**config.mk**
```make
export PLATFORM = asap7
export DESIGN_NAME = multicycle_alu
export DESIGN_NICKNAME = d
export VERILOG_FILES = /design/src/rtl/multicycle_alu.sv
export SDC_FILE = /design/constraint.sdc
export NUM_CORES = 1
export LEC_CHECK = 0
export BUFFER_PORTS_ARGS = -buffer_cell BUFx3_ASAP7_75t_R
export CAP_MARGIN = 20
export CORE_UTILIZATION = 45
export CORNER = BC
export DETAILED_ROUTE_END_ITERATION = 10
export SETUP_SLACK_MARGIN = 50.0
export SYNTH_ARGS = -nofsm -noshare
export SYNTH_HDL_FRONTEND = slang
export SYNTH_SLANG_ARGS = --single-unit
export TNS_END_PERCENT = 10
```
**constraint.sdc**
```tcl
# times in ps, capacitances in fF
create_clock -name clk -period 790 [get_ports clk]
set_input_delay 237 -clock clk [delete_from_list [all_inputs] [get_ports clk]]
set_output_delay 237 -clock clk [all_outputs]
set_load 1 [all_outputs]
```
**src/rtl/multicycle_alu.sv**
```systemverilog
`default_nettype none
// ============================================================================
// Module      : multicycle_alu
// Description : Handshaked ALU with registered result and flags. Simple ops
//               complete in one cycle; MULU (shift-add) and DIVU/REMU
//               (restoring division) iterate one bit per cycle for WIDTH
//               cycles on a shared 2*WIDTH accumulator.
// Revision    : 1.0 - initial release
// ============================================================================
module multicycle_alu #(
    parameter int WIDTH = 32
) (
    input  logic             clk,
    input  logic             rst_n,
    input  logic             in_valid,
    output logic             in_ready,
    input  logic [WIDTH-1:0] operandA,
    input  logic [WIDTH-1:0] operandB,
    input  logic [3:0]       ALU_control,
    output logic             out_valid,
    input  logic             out_ready,
    output logic [WIDTH-1:0] result,
    output logic             zero_flag,
    output logic             negative_flag,
    output logic             carry_flag,
    output logic             overflow_flag,
    output logic             div_by_zero,
    output logic             busy
);

    localparam int SHW = $clog2(WIDTH);
    localparam int CW  = SHW + 1;

    localparam logic [3:0] c_OP_ADD  = 4'b0000;
    localparam logic [3:0] c_OP_SUB  = 4'b0001;
    localparam logic [3:0] c_OP_AND  = 4'b0010;
    localparam logic [3:0] c_OP_OR   = 4'b0011;
    localparam logic [3:0] c_OP_XOR  = 4'b0100;
    localparam logic [3:0] c_OP_NOR  = 4'b0101;
    localparam logic [3:0] c_OP_SLT  = 4'b0110;
    localparam logic [3:0] c_OP_SLTU = 4'b0111;
    localparam logic [3:0] c_OP_SLL  = 4'b1000;
    localparam logic [3:0] c_OP_SRL  = 4'b1001;
    localparam logic [3:0] c_OP_SRA  = 4'b1010;
    localparam logic [3:0] c_OP_MULU = 4'b1011;
    localparam logic [3:0] c_OP_DIVU = 4'b1100;
    localparam logic [3:0] c_OP_REMU = 4'b1101;

    typedef enum logic [1:0] {
        S_IDLE = 2'd0,
        S_BUSY = 2'd1,
        S_DONE = 2'd2
    } state_t;

    state_t             r_state;
    state_t             w_state_next;
    logic [3:0]         r_op;
    logic [WIDTH-1:0]   r_a;
    logic [WIDTH-1:0]   r_b;
    logic [2*WIDTH-1:0] r_acc;
    logic [CW-1:0]      r_cnt;

    logic               w_accept;
    logic               w_is_multi;

    // single-cycle datapath
    logic [WIDTH:0]     w_sum;
    logic [WIDTH:0]     w_diff;
    logic [SHW-1:0]     w_sh;
    logic [WIDTH-1:0]   w_sc_res;
    logic               w_sc_carry;
    logic               w_sc_ovf;

    // iterative datapath
    logic [WIDTH:0]     w_mul_sum;
    logic [2*WIDTH-1:0] w_mul_next;
    logic [WIDTH:0]     w_div_trial;
    logic               w_div_ge;
    logic [WIDTH-1:0]   w_div_rem;
    logic [2*WIDTH-1:0] w_div_next;
    logic [2*WIDTH-1:0] w_acc_next;

    // result register load
    logic               w_load;
    logic [WIDTH-1:0]   w_res_d;
    logic               w_carry_d;
    logic               w_ovf_d;
    logic               w_dbz_d;

    assign in_ready   = (r_state == S_IDLE) || (r_state == S_DONE && out_ready);
    assign w_accept   = in_valid && in_ready;
    assign w_is_multi = (ALU_control == c_OP_MULU) || (ALU_control == c_OP_DIVU) ||
                        (ALU_control == c_OP_REMU);
    assign out_valid  = (r_state == S_DONE);
    assign busy       = (r_state == S_BUSY);

    // Single-cycle operations evaluated straight from the live operands
    always_comb begin
        w_sum      = {1'b0, operandA} + {1'b0, operandB};
        w_diff     = {1'b0, operandA} - {1'b0, operandB};
        w_sh       = operandB[SHW-1:0];
        w_sc_res   = '0;
        w_sc_carry = 1'b0;
        w_sc_ovf   = 1'b0;
        case (ALU_control)
            c_OP_ADD: begin
                w_sc_res   = w_sum[WIDTH-1:0];
                w_sc_carry = w_sum[WIDTH];
                w_sc_ovf   = (operandA[WIDTH-1] == operandB[WIDTH-1]) &&
                             (w_sum[WIDTH-1] != operandA[WIDTH-1]);
            end
            c_OP_SUB: begin
                w_sc_res   = w_diff[WIDTH-1:0];
                w_sc_carry = w_diff[WIDTH];
                w_sc_ovf   = (operandA[WIDTH-1] != operandB[WIDTH-1]) &&
                             (w_diff[WIDTH-1] != operandA[WIDTH-1]);
            end
            c_OP_AND:  w_sc_res = operandA & operandB;
            c_OP_OR:   w_sc_res = operandA | operandB;
            c_OP_XOR:  w_sc_res = operandA ^ operandB;
            c_OP_NOR:  w_sc_res = ~(operandA | operandB);
            c_OP_SLT:  w_sc_res = {{(WIDTH-1){1'b0}}, ($signed(operandA) < $signed(operandB))};
            c_OP_SLTU: w_sc_res = {{(WIDTH-1){1'b0}}, (operandA < operandB)};
            c_OP_SLL:  w_sc_res = operandA << w_sh;
            c_OP_SRL:  w_sc_res = operandA >> w_sh;
            c_OP_SRA:  w_sc_res = $unsigned($signed(operandA) >>> w_sh);
            default:   w_sc_res = '0;
        endcase
    end

    // One shift-add or restoring-division step on the accumulator
    always_comb begin
        // multiply: {hi, lo} with the multiplier in lo, product shifts in from the top
        w_mul_sum   = {1'b0, r_acc[2*WIDTH-1:WIDTH]} + {1'b0, (r_acc[0] ? r_a : {WIDTH{1'b0}})};
        w_mul_next  = {w_mul_sum, r_acc[WIDTH-1:1]};
        // divide: remainder in hi, dividend/quotient in lo, shifted left one bit
        w_div_trial = r_acc[2*WIDTH-1:WIDTH-1];
        w_div_ge    = (w_div_trial >= {1'b0, r_b});
        w_div_rem   = w_div_trial[WIDTH-1:0] - r_b;
        w_div_next  = {(w_div_ge ? w_div_rem : w_div_trial[WIDTH-1:0]),
                       r_acc[WIDTH-2:0], w_div_ge};
        w_acc_next  = (r_op == c_OP_MULU) ? w_mul_next : w_div_next;
    end

    // Select what gets written into the result/flag registers and when
    always_comb begin
        w_load    = 1'b0;
        w_res_d   = w_sc_res;
        w_carry_d = w_sc_carry;
        w_ovf_d   = w_sc_ovf;
        w_dbz_d   = 1'b0;
        if (r_state == S_BUSY) begin
            w_load    = (r_cnt == '0);
            w_carry_d = 1'b0;
            w_ovf_d   = 1'b0;
            case (r_op)
                c_OP_MULU: begin
                    w_res_d   = w_mul_next[WIDTH-1:0];
                    w_carry_d = |w_mul_next[2*WIDTH-1:WIDTH];
                end
                c_OP_DIVU: begin
                    w_res_d = w_div_next[WIDTH-1:0];
                    w_dbz_d = (r_b == '0);
                end
                c_OP_REMU: begin
                    w_res_d = w_div_next[2*WIDTH-1:WIDTH];
                    w_dbz_d = (r_b == '0);
                end
                default: w_res_d = '0;
            endcase
        end else if (w_accept && !w_is_multi) begin
            w_load = 1'b1;
        end
    end

    // State register
    always_ff @(posedge clk or negedge rst_n) begin
        if (!rst_n) begin
            r_state <= S_IDLE;
        end else begin
            r_state <= w_state_next;
        end
    end

    // Next-state logic
    always_comb begin
        w_state_next = r_state;
        case (r_state)
            S_IDLE: begin
                if (w_accept) begin
                    w_state_next = w_is_multi ? S_BUSY : S_DONE;
                end
            end
            S_BUSY: begin
                if (r_cnt == '0) begin
                    w_state_next = S_DONE;
                end
            end
            S_DONE: begin
                if (w_accept) begin
                    w_state_next = w_is_multi ? S_BUSY : S_DONE;
                end else if (out_ready) begin
                    w_state_next = S_IDLE;
                end
            end
            default: w_state_next = S_IDLE;
        endcase
    end

    // Operand capture, iteration and result/flag registers
    always_ff @(posedge clk or negedge rst_n) begin
        if (!rst_n) begin
            r_op          <= '0;
            r_a           <= '0;
            r_b           <= '0;
            r_acc         <= '0;
            r_cnt         <= '0;
            result        <= '0;
            zero_flag     <= 1'b0;
            negative_flag <= 1'b0;
            carry_flag    <= 1'b0;
            overflow_flag <= 1'b0;
            div_by_zero   <= 1'b0;
        end else begin
            if (w_accept) begin
                r_op  <= ALU_control;
                r_a   <= operandA;
                r_b   <= operandB;
                r_cnt <= CW'(WIDTH - 1);
                r_acc <= (ALU_control == c_OP_MULU) ? {{WIDTH{1'b0}}, operandB}
                                                    : {{WIDTH{1'b0}}, operandA};
            end else if (r_state == S_BUSY) begin
                r_acc <= w_acc_next;
                r_cnt <= r_cnt - CW'(1);
            end
            if (w_load) begin
                result        <= w_res_d;
                zero_flag     <= (w_res_d == '0);
                negative_flag <= w_res_d[WIDTH-1];
                carry_flag    <= w_carry_d;
                overflow_flag <= w_ovf_d;
                div_by_zero   <= w_dbz_d;
            end
        end
    end

endmodule
`default_nettype wire
```
==> results of run 1 <==
==> kinds of logic after synthesis <==
family | count (synthesis) | share of synthesized area [%]
adder cells (fa/ha/maj) | 104 | 3.50
buffers and inverters | 540 | 8.33
XOR/XNOR | 210 | 8.43
AND/OR/NAND/NOR | 1190 | 26.9
flip-flops | 176 | 16.7
AO/OA/AOI/OAI | 1283 | 36.2
other | 1 | 0.0109
==> Yosys cell counts, types with 6 or more instances <==
master | count | area [um2]
AND2x2 | 271 | 23.7
AND3x1 | 133 | 11.6
AND4x1 | 36 | 3.67
AND5x1 | 8 | 0.933
AO211x2 | 17 | 3.97
AO21x1 | 420 | 36.7
AO221x1 | 46 | 6.71
AO22x1 | 34 | 4.46
AO31x2 | 18 | 4.20
AO32x1 | 77 | 8.98
AOI211x1 | 24 | 4.20
AOI21x1 | 80 | 9.33
AOI221x1 | 11 | 2.25
BUFx2 | 289 | 21.1
BUFx3 | 12 | 1.05
BUFx4f | 7 | 0.816
DFFASRHQNx1 | 176 | 66.7
INVx1 | 229 | 10.0
MAJx2 | 99 | 13.0
NAND2x1 | 236 | 20.6
NAND3x1 | 11 | 1.76
NOR2x1 | 178 | 15.6
OA211x2 | 203 | 23.7
OA21x2 | 224 | 22.9
OA22x2 | 17 | 2.48
OA31x2 | 7 | 1.53
OA33x2 | 7 | 1.02
OAI21x1 | 75 | 8.75
OAI22x1 | 13 | 1.90
OR2x2 | 81 | 7.09
OR3x1 | 166 | 14.5
OR4x1 | 55 | 5.61
OR5x1 | 6 | 0.700
XNOR2x2 | 156 | 25.0
XOR2x2 | 52 | 8.34
==> metrics by stage <==
| step | hold slack [ps] | setup slack, ps | instance area (um2) |
|---|---|---|---|
| after floorplan | 37.4 | 123 | 407 |
| after global placement | 47.9 | 120 | 405 |
| after detailed placement | 47.6 | 117 | 405 |
| after CTS | 48.3 | 183 | 412 |
| after global routing | 50.5 | 151 | 412 |
| final | 48.8 | 133 | 412 |
==> where the power goes <==
group / internal, mW / switching (mW)
Clock: 0.241 / 0.158
Sequential: 0.392 / 0.134
Combinational: 0.555 / 0.612
==> state kept, by name, summed over array words and instances (netlist names) <==
signal         count
r_acc             64
r_cnt              6
div_by_zero        1
r_state            2
r_op               4
carry_flag         1
r_b               32
result            32
r_a               32
overflow_flag      1
zero_flag          1
==> final cells by class <==
class                      count  area share [%]
clock buffer                  23            1.56
clock inverter                 8           0.191
inverter                     230            2.45
multi-input combinational   2787            72.8
sequential                   176            16.2
tap                          276            1.95
tie                          176            1.87
timing repair buffer         139            3.02
==> critical path: stages <==
cell	delay, ps
BUFx3	32
BUFx6f	39
NAND2x1	51
OA211x2	28
AO21x1	15
AO221x1	19
AND2x2	18
OA33x2	22
OA211x2	25
OR5x1	19
AND3x1	24
AND5x2	30
AND4x1	24
AND5x1	29
AO32x2	21
==> path summary, 6_finish.rpt <==
path / start / to / slack, ps / cells past startpoint
worst max-delay path: operandB[0] / zero_flag$_DFFE_PN0P_ / 133 / 15
worst min-delay path: result[10]$_DFFE_PN0P_ / result[10]$_DFFE_PN0P_ / 49 / 2
worst max register to register: r_acc[48]$_DFFE_PN0P_ / zero_flag$_DFFE_PN0P_ / 220 / 12
worst min register to register: result[10]$_DFFE_PN0P_ / result[10]$_DFFE_PN0P_ / 49 / 2
max in group asynchronous: rst_n / result[22]$_DFFE_PN0P_ / 470 / 2
min in group asynchronous: rst_n / r_acc[58]$_DFFE_PN0P_ / 188 / 1
==> per-layer routing <==
metal  wire (um)  up-vias  global-route usage (%)
M6             8        0                       0
M7             0        -                       0
M1             -    12400                       -
M2          4740    20300                    36.2
M4          1680      275                    4.13
M3          6790     2858                    32.7
M5           456        4                    3.66
==> reports/qor.csv, run 1 <==
metric,value,unit
fill_cells,5018,
required,836,ps
avgSynthCellArea,0.114,um2
track_usage,15.8,%
cts_tree,done,
hold_viol_final,0,
cts-root-buf,BUFx8,
finalPower,2.09,mW
avgRoutedWirePerCell,3.59,um
leakage,265,nW
maxCapViolCount,0,
final_cell_count_no_fill,3815,
postCtsSetupBuffers,0,
tns,0,ps
final_nets,3604,
ys_seq_area_share,16.7,%
areaGrowthSynthToFinish,3.08,%
multi_input_area,300,um2
yosysUniqueCellTypes,49,
grt_pass1_vias,29600,
synth-main-ff-cell,DFFASRHQNx1,
fin_skew,9.47,ps
syn_inst,3504,
fmax,1520,MHz
powerDensity,5070,nW/um2
grt_pass1_wl,19100,um
wirelength,13700,um
async_flop_share,100,%
outcome,"complete, no violations",
viasPerCell,9.39,
place_congestion,0.684,
hp-class,register to register,
clk_latency,68,ps
final_common_cell,AO21x1,
drtAntennaViolNets,0,
ctsHoldBuffers,0,
ys_warn_count,1,
post-route-util,46.6,%
slew_viol_final,0,
placed_cells,3784,
drive_gt1_share,37.8,%
cts_resized,0,
layout.area.seq,66.7,um2
worstMarginPinSlew,302,ps
relSlewSlack,5.55,%
syn-cell-area,400,um2
numClockSinks,176,
die_h,31.8,um
cp.arrival,703,ps
worstSetupStartpointType,input pin,
dr.first_iter.drc_count,1106,
grt_max_degree,93,
coreArea,884,um2
ir_drop,2.59,mV
n_antenna_cell,0,
dp_hpwl,10700,um
ctsLongestPathBuffers,2,
num_rows,110,
io_buffers,111,
start_util,45.2,%
ys_ff_latch,176,
h-tree-depth,4,
ios,112,
setup_viol,0,
crit_type,input pin to register,
cts_buffers,17,
drcViolationCount,0,
endpoint_kind,register,
path_clk_slew,12,ps
path_max_fanout,92,
dieWidth,31.8,um
vias,35800,
period_minus_slack,657,ps
dieArea,1010,um2
rsz0062_at_grt,false,
period_share,83.1,%
firstDrtPassIters,5,
grt-ovfl-total,0,
layout_common_cells,"420 x AO21x1, 271 x AND2x2, 234 x NAND2x1, 228 x INVx1, 224 x OA21x2",
Note: power is estimated with default switching activity, not from simulation.
==> run 2: changes to the inputs <==
--- a/config.mk
+++ b/config.mk
@@ -10,6 +10,7 @@
 export CORE_UTILIZATION = 45
 export CORNER = BC
 export DETAILED_ROUTE_END_ITERATION = 10
+export PLACE_DENSITY = 0.66
 export SETUP_SLACK_MARGIN = 50.0
 export SYNTH_ARGS = -nofsm -noshare
 export SYNTH_HDL_FRONTEND = slang
==> constraint.sdc (replaced) <==
# times in ps, capacitances in fF
create_clock -name clk -period 560 [get_ports clk]
set_input_delay 168 -clock clk [delete_from_list [all_inputs] [get_ports clk]]
set_output_delay 168 -clock clk [all_outputs]
set_load 1 [all_outputs]
==> reports/qor.csv, run 2 (synthesis results as in run 1) <==
metric,value,unit,change
areaGrowthSynthToFinish,6.17,%,was 3.08%
largest_reg_flops,64,,unchanged
ctsLongestPathBuffers,2,,unchanged
cts_resized,0,,unchanged
ctsHoldBuffers,0,,unchanged
crit_type,input pin to register,,unchanged
dieArea,1010,um2,unchanged
dieWidth,31.8,um,unchanged
grt-ovfl-total,0,,unchanged
avgRoutedWirePerCell,3.46,um,was 3.59 um
critPathMaxStageDelay,30,ps,was 51 ps
num_rows,110,,unchanged
cts-root-buf,BUFx8,,unchanged
path_delay_family,simple AND/OR/NAND/NOR gates,,unchanged
worstMarginPinSlew,312,ps,was 302 ps
hp-class,register to register,,unchanged
clk_latency,65,ps,was 68 ps
numClockSinks,176,,unchanged
endpoint_kind,register,,unchanged
p_clk_share,18.2,%,was 19.1%
final_common_cell,AO21x1,,unchanged
leakage,276,nW,was 265 nW
timing.critical_path.buf_inv,3,,was 2
dp_hpwl,10900,um,was 10700 um
p_int,1.67,mW,was 1.19 mW
hold_viol_final,0,,unchanged
rsz0062_at_grt,false,,unchanged
powerDensity,6980,nW/um2,was 5070 nW/um2
worstPathCellList,BUFx3 -> BUFx6f -> BUFx6f -> NAND2x1 -> OA21x2 -> AO21x1 -> AO221x1 -> AND2x2 -> OA33x2 -> OA211x2 -> OR5x1 -> AND3x1 -> AND5x2 -> AND4x1 -> AND5x1 -> AO32x2,,was BUFx3 -> BUFx6f -> NAND2x1 -> OA211x2 -> AO21x1 -> AO221x1 -> AND2x2 -> OA33x2 -> OA211x2 -> OR5x1 -> AND3x1 -> AND5x2 -> AND4x1 -> AND5x1 -> AO32x2
vias,36600,,was 35800
viasPerCell,9.27,,was 9.39
cts_tree,done,,unchanged
grt_pass1_wl,19200,um,was 19100 um
seqPwrFrac,24.7,%,was 25.1%
path_clk_slew,12,ps,about the same
grt_max_degree,91,,was 93
grt_pass1_vias,30300,,was 29600
fmax,1980,MHz,
worstSetupStartpointType,input pin,,unchanged
slew_viol_final,0,,unchanged
start_util,45.2,%,unchanged
h-tree-depth,4,,unchanged
track_usage,15.7,%,was 15.8%
tns,0,ps,unchanged
coreArea,884,um2,unchanged
top_register,r_acc,,unchanged
n_antenna_cell,0,,unchanged
setup_viol,0,,unchanged
fin_skew,7.26,ps,was 9.47 ps
period_minus_slack,504,ps,
ios,112,,unchanged
drtAntennaViolNets,0,,unchanged
io_buffers,111,,unchanged
slowest_stage,AND5x2,,was NAND2x1
path_max_fanout,28,,was 92
dr.first_iter.drc_count,1119,,was 1106
cp.arrival,548,ps,was 703 ps
die_h,31.8,um,unchanged
postCtsSetupBuffers,0,,unchanged
wirelength,13600,um,was 13700 um
period_share,90.0,%,
swShare,43.5,%,was 43.2%
outcome,"complete, no violations",,unchanged
ir_drop,3.13,mV,was 2.59 mV
place_congestion,0.721,,was 0.684
final_nets,3732,,was 3604
layout_common_cells,"419 x AO21x1, 270 x AND2x2, 248 x BUFx3, 234 x NAND2x1, 227 x INVx1",,"was 420 x AO21x1, 271 x AND2x2, 234 x NAND2x1, 228 x INVx1, 224 x OA21x2"
drcViolationCount,0,,unchanged
crit_top_cell,BUFx6f,,was OA211x2
drive_gt1_share,40.0,%,was 37.8%
p_comb_share,57.1,%,was 55.8%
finalPower,2.96,mW,was 2.09 mW
firstDrtPassIters,7,,was 5
relSlewSlack,2.50,%,was 5.55%
fill_cells,4912,,was 5018
maxCapViolCount,0,,unchanged
cts_buffers,17,,unchanged
p_switching,1.29,mW,was 0.903 mW
required,604,ps,was 836 ps
run 2: changes by cell type in the layout (fill, tap and decap cells not counted), moves of 2 or more:
cell	previous run	this run
BUFx12	3	1
BUFx3	133	248
BUFx6f	5	18
CKINVDCx5p33	0	2
INVx4	2	4
INVx5	6	4
run 2: power by group through the flow:
stage          Sequential (mW)  Clock [mW]  Combinational, mW
2_1_floorplan            0.655           0               1.44
3_3_place_gp             0.735           0               1.66
3_5_place_dp             0.736           0               1.66
4_1_cts                  0.728       0.541               1.66
5_1_grt                  0.739       0.557               1.73
6_report                 0.732       0.539               1.69
run 2: cell type report:
type                            instances  area (um2)  share of cell area (%)
Tie cell                              176        7.70                    1.81
Multi-Input combinational cell       2787         300                    70.7
Clock inverter                         12        1.82                   0.429
Inverter                              230        10.1                    2.38
Sequential cell                       176        66.7                    15.7
Tap cell                              276        8.05                    1.90
Timing Repair Buffer                  267        24.4                    5.75
Clock buffer                           19        5.72                    1.35
run 2: path summary, 6_finish.rpt:
check	start	to	slack, ps	depth (start not counted)
worst max-delay path	operandB[0]	zero_flag$_DFFE_PN0P_	56	16
min in group asynchronous	rst_n	r_cnt[3]$_DFFE_PN0P_	124	1
worst min register to register	result[17]$_DFFE_PN0P_	result[17]$_DFFE_PN0P_	49	2
worst max register to register	r_acc[0]$_DFFE_PN0P_	carry_flag$_DFFE_PN0P_	61	14
max in group asynchronous	rst_n	r_acc[1]$_DFFE_PN0P_	292	2
worst min-delay path	result[17]$_DFFE_PN0P_	result[17]$_DFFE_PN0P_	49	2
run 2: metrics by stage:
stage                     worst slack [ps]  std cells  area [um2]  hold slack [ps]  util [%]
after floorplan                       10.6       3679         409             37.4         -
after global placement                7.81       3912         417             48.3      47.2
after detailed placement              6.78       3912         417             48.3      47.2
after CTS                             71.1       3943         424             48.7      48.0
after global routing                  55.4       3943         424             49.8      48.0
final                                 55.7       3943         424             48.5      48.0
run 2: tightest hold or removal path, stage by stage, from the launching register on:
cell	delay, ps
DFFASRHQNx1	38
INVx1	8
AO21x1	15
run 2: metal layers:
layer	GRT usage, %	up-vias	routed length (um)
M7	0.215	-	25
M6	0.00616	12	8
M5	4.59	16	578
M4	4.05	338	2030
M3	32.3	3384	6690
M2	35.3	20100	4310
M1	-	12700	-
==> run 3: changes to the inputs <==
--- a/config.mk
+++ b/config.mk
@@ -7,10 +7,10 @@
 export LEC_CHECK = 0
 export BUFFER_PORTS_ARGS = -buffer_cell BUFx3_ASAP7_75t_R
 export CAP_MARGIN = 20
-export CORE_UTILIZATION = 45
+export CORE_UTILIZATION = 40
 export CORNER = BC
 export DETAILED_ROUTE_END_ITERATION = 10
-export PLACE_DENSITY = 0.66
+export PLACE_DENSITY = 0.63
 export SETUP_SLACK_MARGIN = 50.0
 export SYNTH_ARGS = -nofsm -noshare
 export SYNTH_HDL_FRONTEND = slang
==> reports/qor.csv, run 3 (synthesis results as in run 1) <==
metric,value,unit,change
outcome,"complete, no violations",,unchanged
hold_viol_final,0,,unchanged
die_h,33.6,um,was 31.8 um
cts_buffers,17,,unchanged
top_register,r_acc,,unchanged
r2r_slack,64,ps,was 61 ps
cts_resized,0,,unchanged
worstPathCellList,BUFx3 -> NAND2x2 -> INVx2 -> BUFx3 -> BUFx3,,was BUFx3 -> BUFx6f -> BUFx6f -> NAND2x1 -> OA21x2 -> AO21x1 -> AO221x1 -> AND2x2 -> OA33x2 -> OA211x2 -> OR5x1 -> AND3x1 -> AND5x2 -> AND4x1 -> AND5x1 -> AO32x2
num_rows,116,,was 110
final_cell_count_no_fill,3957,,was 3943
setup_viol,0,,unchanged
ios,112,,unchanged
dp_hpwl,11100,um,was 10900 um
postCtsSetupBuffers,0,,unchanged
dr.first_iter.drc_count,1040,,was 1119
hold_path_depth,1,,was 2
finalPower,2.97,mW,was 2.96 mW
avgRoutedWirePerCell,3.50,um,was 3.46 um
grt_pass1_vias,30300,,about the same
h-tree-depth,4,,unchanged
period_minus_slack,507,ps,was 504 ps
n_antenna_cell,0,,unchanged
vias,36300,,was 36600
path_delay_family,buffers and inverters,,was simple AND/OR/NAND/NOR gates
grt_pass1_wl,19400,um,was 19200 um
reg2reg_to,zero_flag$_DFFE_PN0P_,,was carry_flag$_DFFE_PN0P_
ctsLongestPathBuffers,2,,unchanged
path_max_fanout,38,,was 28
relSlewSlack,42.3,%,was 2.50%
fmax,1970,MHz,was 1980 MHz
numClockSinks,176,,unchanged
cts-root-buf,BUFx8,,unchanged
dieArea,1130,um2,was 1010 um2
required,392,ps,was 604 ps
fin_ws,53.3,ps,was 55.7 ps
worstMarginPinSlew,185,ps,was 312 ps
critPathMaxStageDelay,51,ps,was 30 ps
coreArea,988,um2,was 884 um2
final_common_cell,AO21x1,,unchanged
grt-ovfl-total,0,,unchanged
placed_cells,3925,,was 3912
ir_drop,3.27,mV,was 3.13 mV
layout_common_cells,"419 x AO21x1, 270 x AND2x2, 244 x BUFx3, 234 x NAND2x1, 227 x INVx1",,"was 419 x AO21x1, 270 x AND2x2, 248 x BUFx3, 234 x NAND2x1, 227 x INVx1"
areaGrowthSynthToFinish,6.41,%,was 6.17%
hp-class,register to register,,unchanged
dieWidth,33.6,um,was 31.8 um
cts_tree,done,,unchanged
final_nets,3730,,was 3732
leakage,276,nW,about the same
timing.critical_path.buf_inv,4,,was 3
drtAntennaViolNets,0,,unchanged
path_clk_slew,13,ps,was 12 ps
crit_top_cell,BUFx3,,was BUFx6f
endpoint_kind,output pin,,was register
track_usage,14.3,%,was 15.7%
tns,0,ps,unchanged
drcViolationCount,0,,unchanged
hold_path_end,overflow_flag$_DFFE_PN0P_,,was result[17]$_DFFE_PN0P_
place_congestion,0.677,,was 0.721
firstDrtPassIters,4,,was 7
ctsHoldBuffers,0,,unchanged
slew_viol_final,0,,unchanged
cp.arrival,339,ps,was 548 ps
maxCapViolCount,0,,unchanged
clk_latency,73,ps,was 65 ps
largest_reg_flops,64,,unchanged
crit_type,register to output pin,,was input pin to register
r2r_start,r_acc[38]$_DFFE_PN0P_,,was r_acc[0]$_DFFE_PN0P_
fin_skew,20.2,ps,was 7.26 ps
min-delay-start,overflow_flag$_DFFE_PN0P_,,was result[17]$_DFFE_PN0P_
period_share,90.5,%,was 90.0%
slowest_stage,NAND2x2,,was AND5x2
worst-r2r-cell-count,14,,unchanged
viasPerCell,9.18,,was 9.27
io_buffers,111,,unchanged
start_util,40.5,%,was 45.2%
grt_max_degree,91,,unchanged
pre_cts_ws,12.5,ps,was 6.78 ps
powerDensity,6980,nW/um2,about the same
drive_gt1_share,40.0,%,about the same
rsz0062_at_grt,false,,unchanged
worstSetupStartpointType,register,,was input pin
wirelength,13800,um,was 13600 um
run 3: cell types whose count changed in the layout (fill, tap and decap cells not counted), sizes merged:
| cell | before | now |
|---|---|---|
| BUF | 286 | 284 |
| CKINVDC | 3 | 5 |
| INV | 239 | 238 |
run 3: per-layer routing:
| metal | vias up | routed length, um | track usage [%] |
|---|---|---|---|
| M7 | - | 0 | 0 |
| M6 | 0 | 9 | 0 |
| M5 | 6 | 507 | 3.57 |
| M4 | 272 | 1910 | 3.85 |
| M3 | 3104 | 6880 | 29.8 |
| M2 | 20300 | 4540 | 32.2 |
| M1 | 12700 | - | - |
run 3: worst register-to-register path: cells and delay by family, from the launching register on:
kind                   cells  stage delay [ps]
flip-flops                 1               79
AO/OA/AOI/OAI              6              149
buffers and inverters      2               62
AND/OR/NAND/NOR            6              178
run 3: final cells by class:
cell class,count,area (um2)
inverters,230,10.1
flip-flops and latches,176,66.7
fillers,5257,562
clock buffers,19,5.61
repair buffers,265,24.4
multi-input cells,2787,300
well taps,291,8.49
clock inverters,13,2.49
tie cells,176,7.70
run 3: through the flow:
step / area, um2 / hold WS (ps) / util [%]
after global placement: 417 / 48.3 / 42.3
final: 425 / 48.1 / 43.1
after detailed placement: 417 / 48.2 / 42.3
after CTS: 425 / 48.7 / 43.1
after floorplan: 409 / 37.4 / -
after global routing: 425 / 50.3 / 43.1
run 3: where the power goes:
| part | switching [mW] | internal, mW |
|---|---|---|
| clock | 0.239 | 0.312 |
| sequential | 0.180 | 0.552 |
| combinational | 0.879 | 0.807 |
run 3: worst max path at each step:
stage                           startpoint  cells after the start               endpoint
detailed placement            operandA[13]                     18  zero_flag$_DFFE_PN0P_
finish              r_state[1]$_DFFE_PN0P_                      5                   busy
floorplan                     operandB[14]                     18  zero_flag$_DFFE_PN0P_
CTS                           operandA[13]                     18  zero_flag$_DFFE_PN0P_
global placement              operandA[13]                     18  zero_flag$_DFFE_PN0P_
global route        r_state[1]$_DFFE_PN0P_                      5                   busy
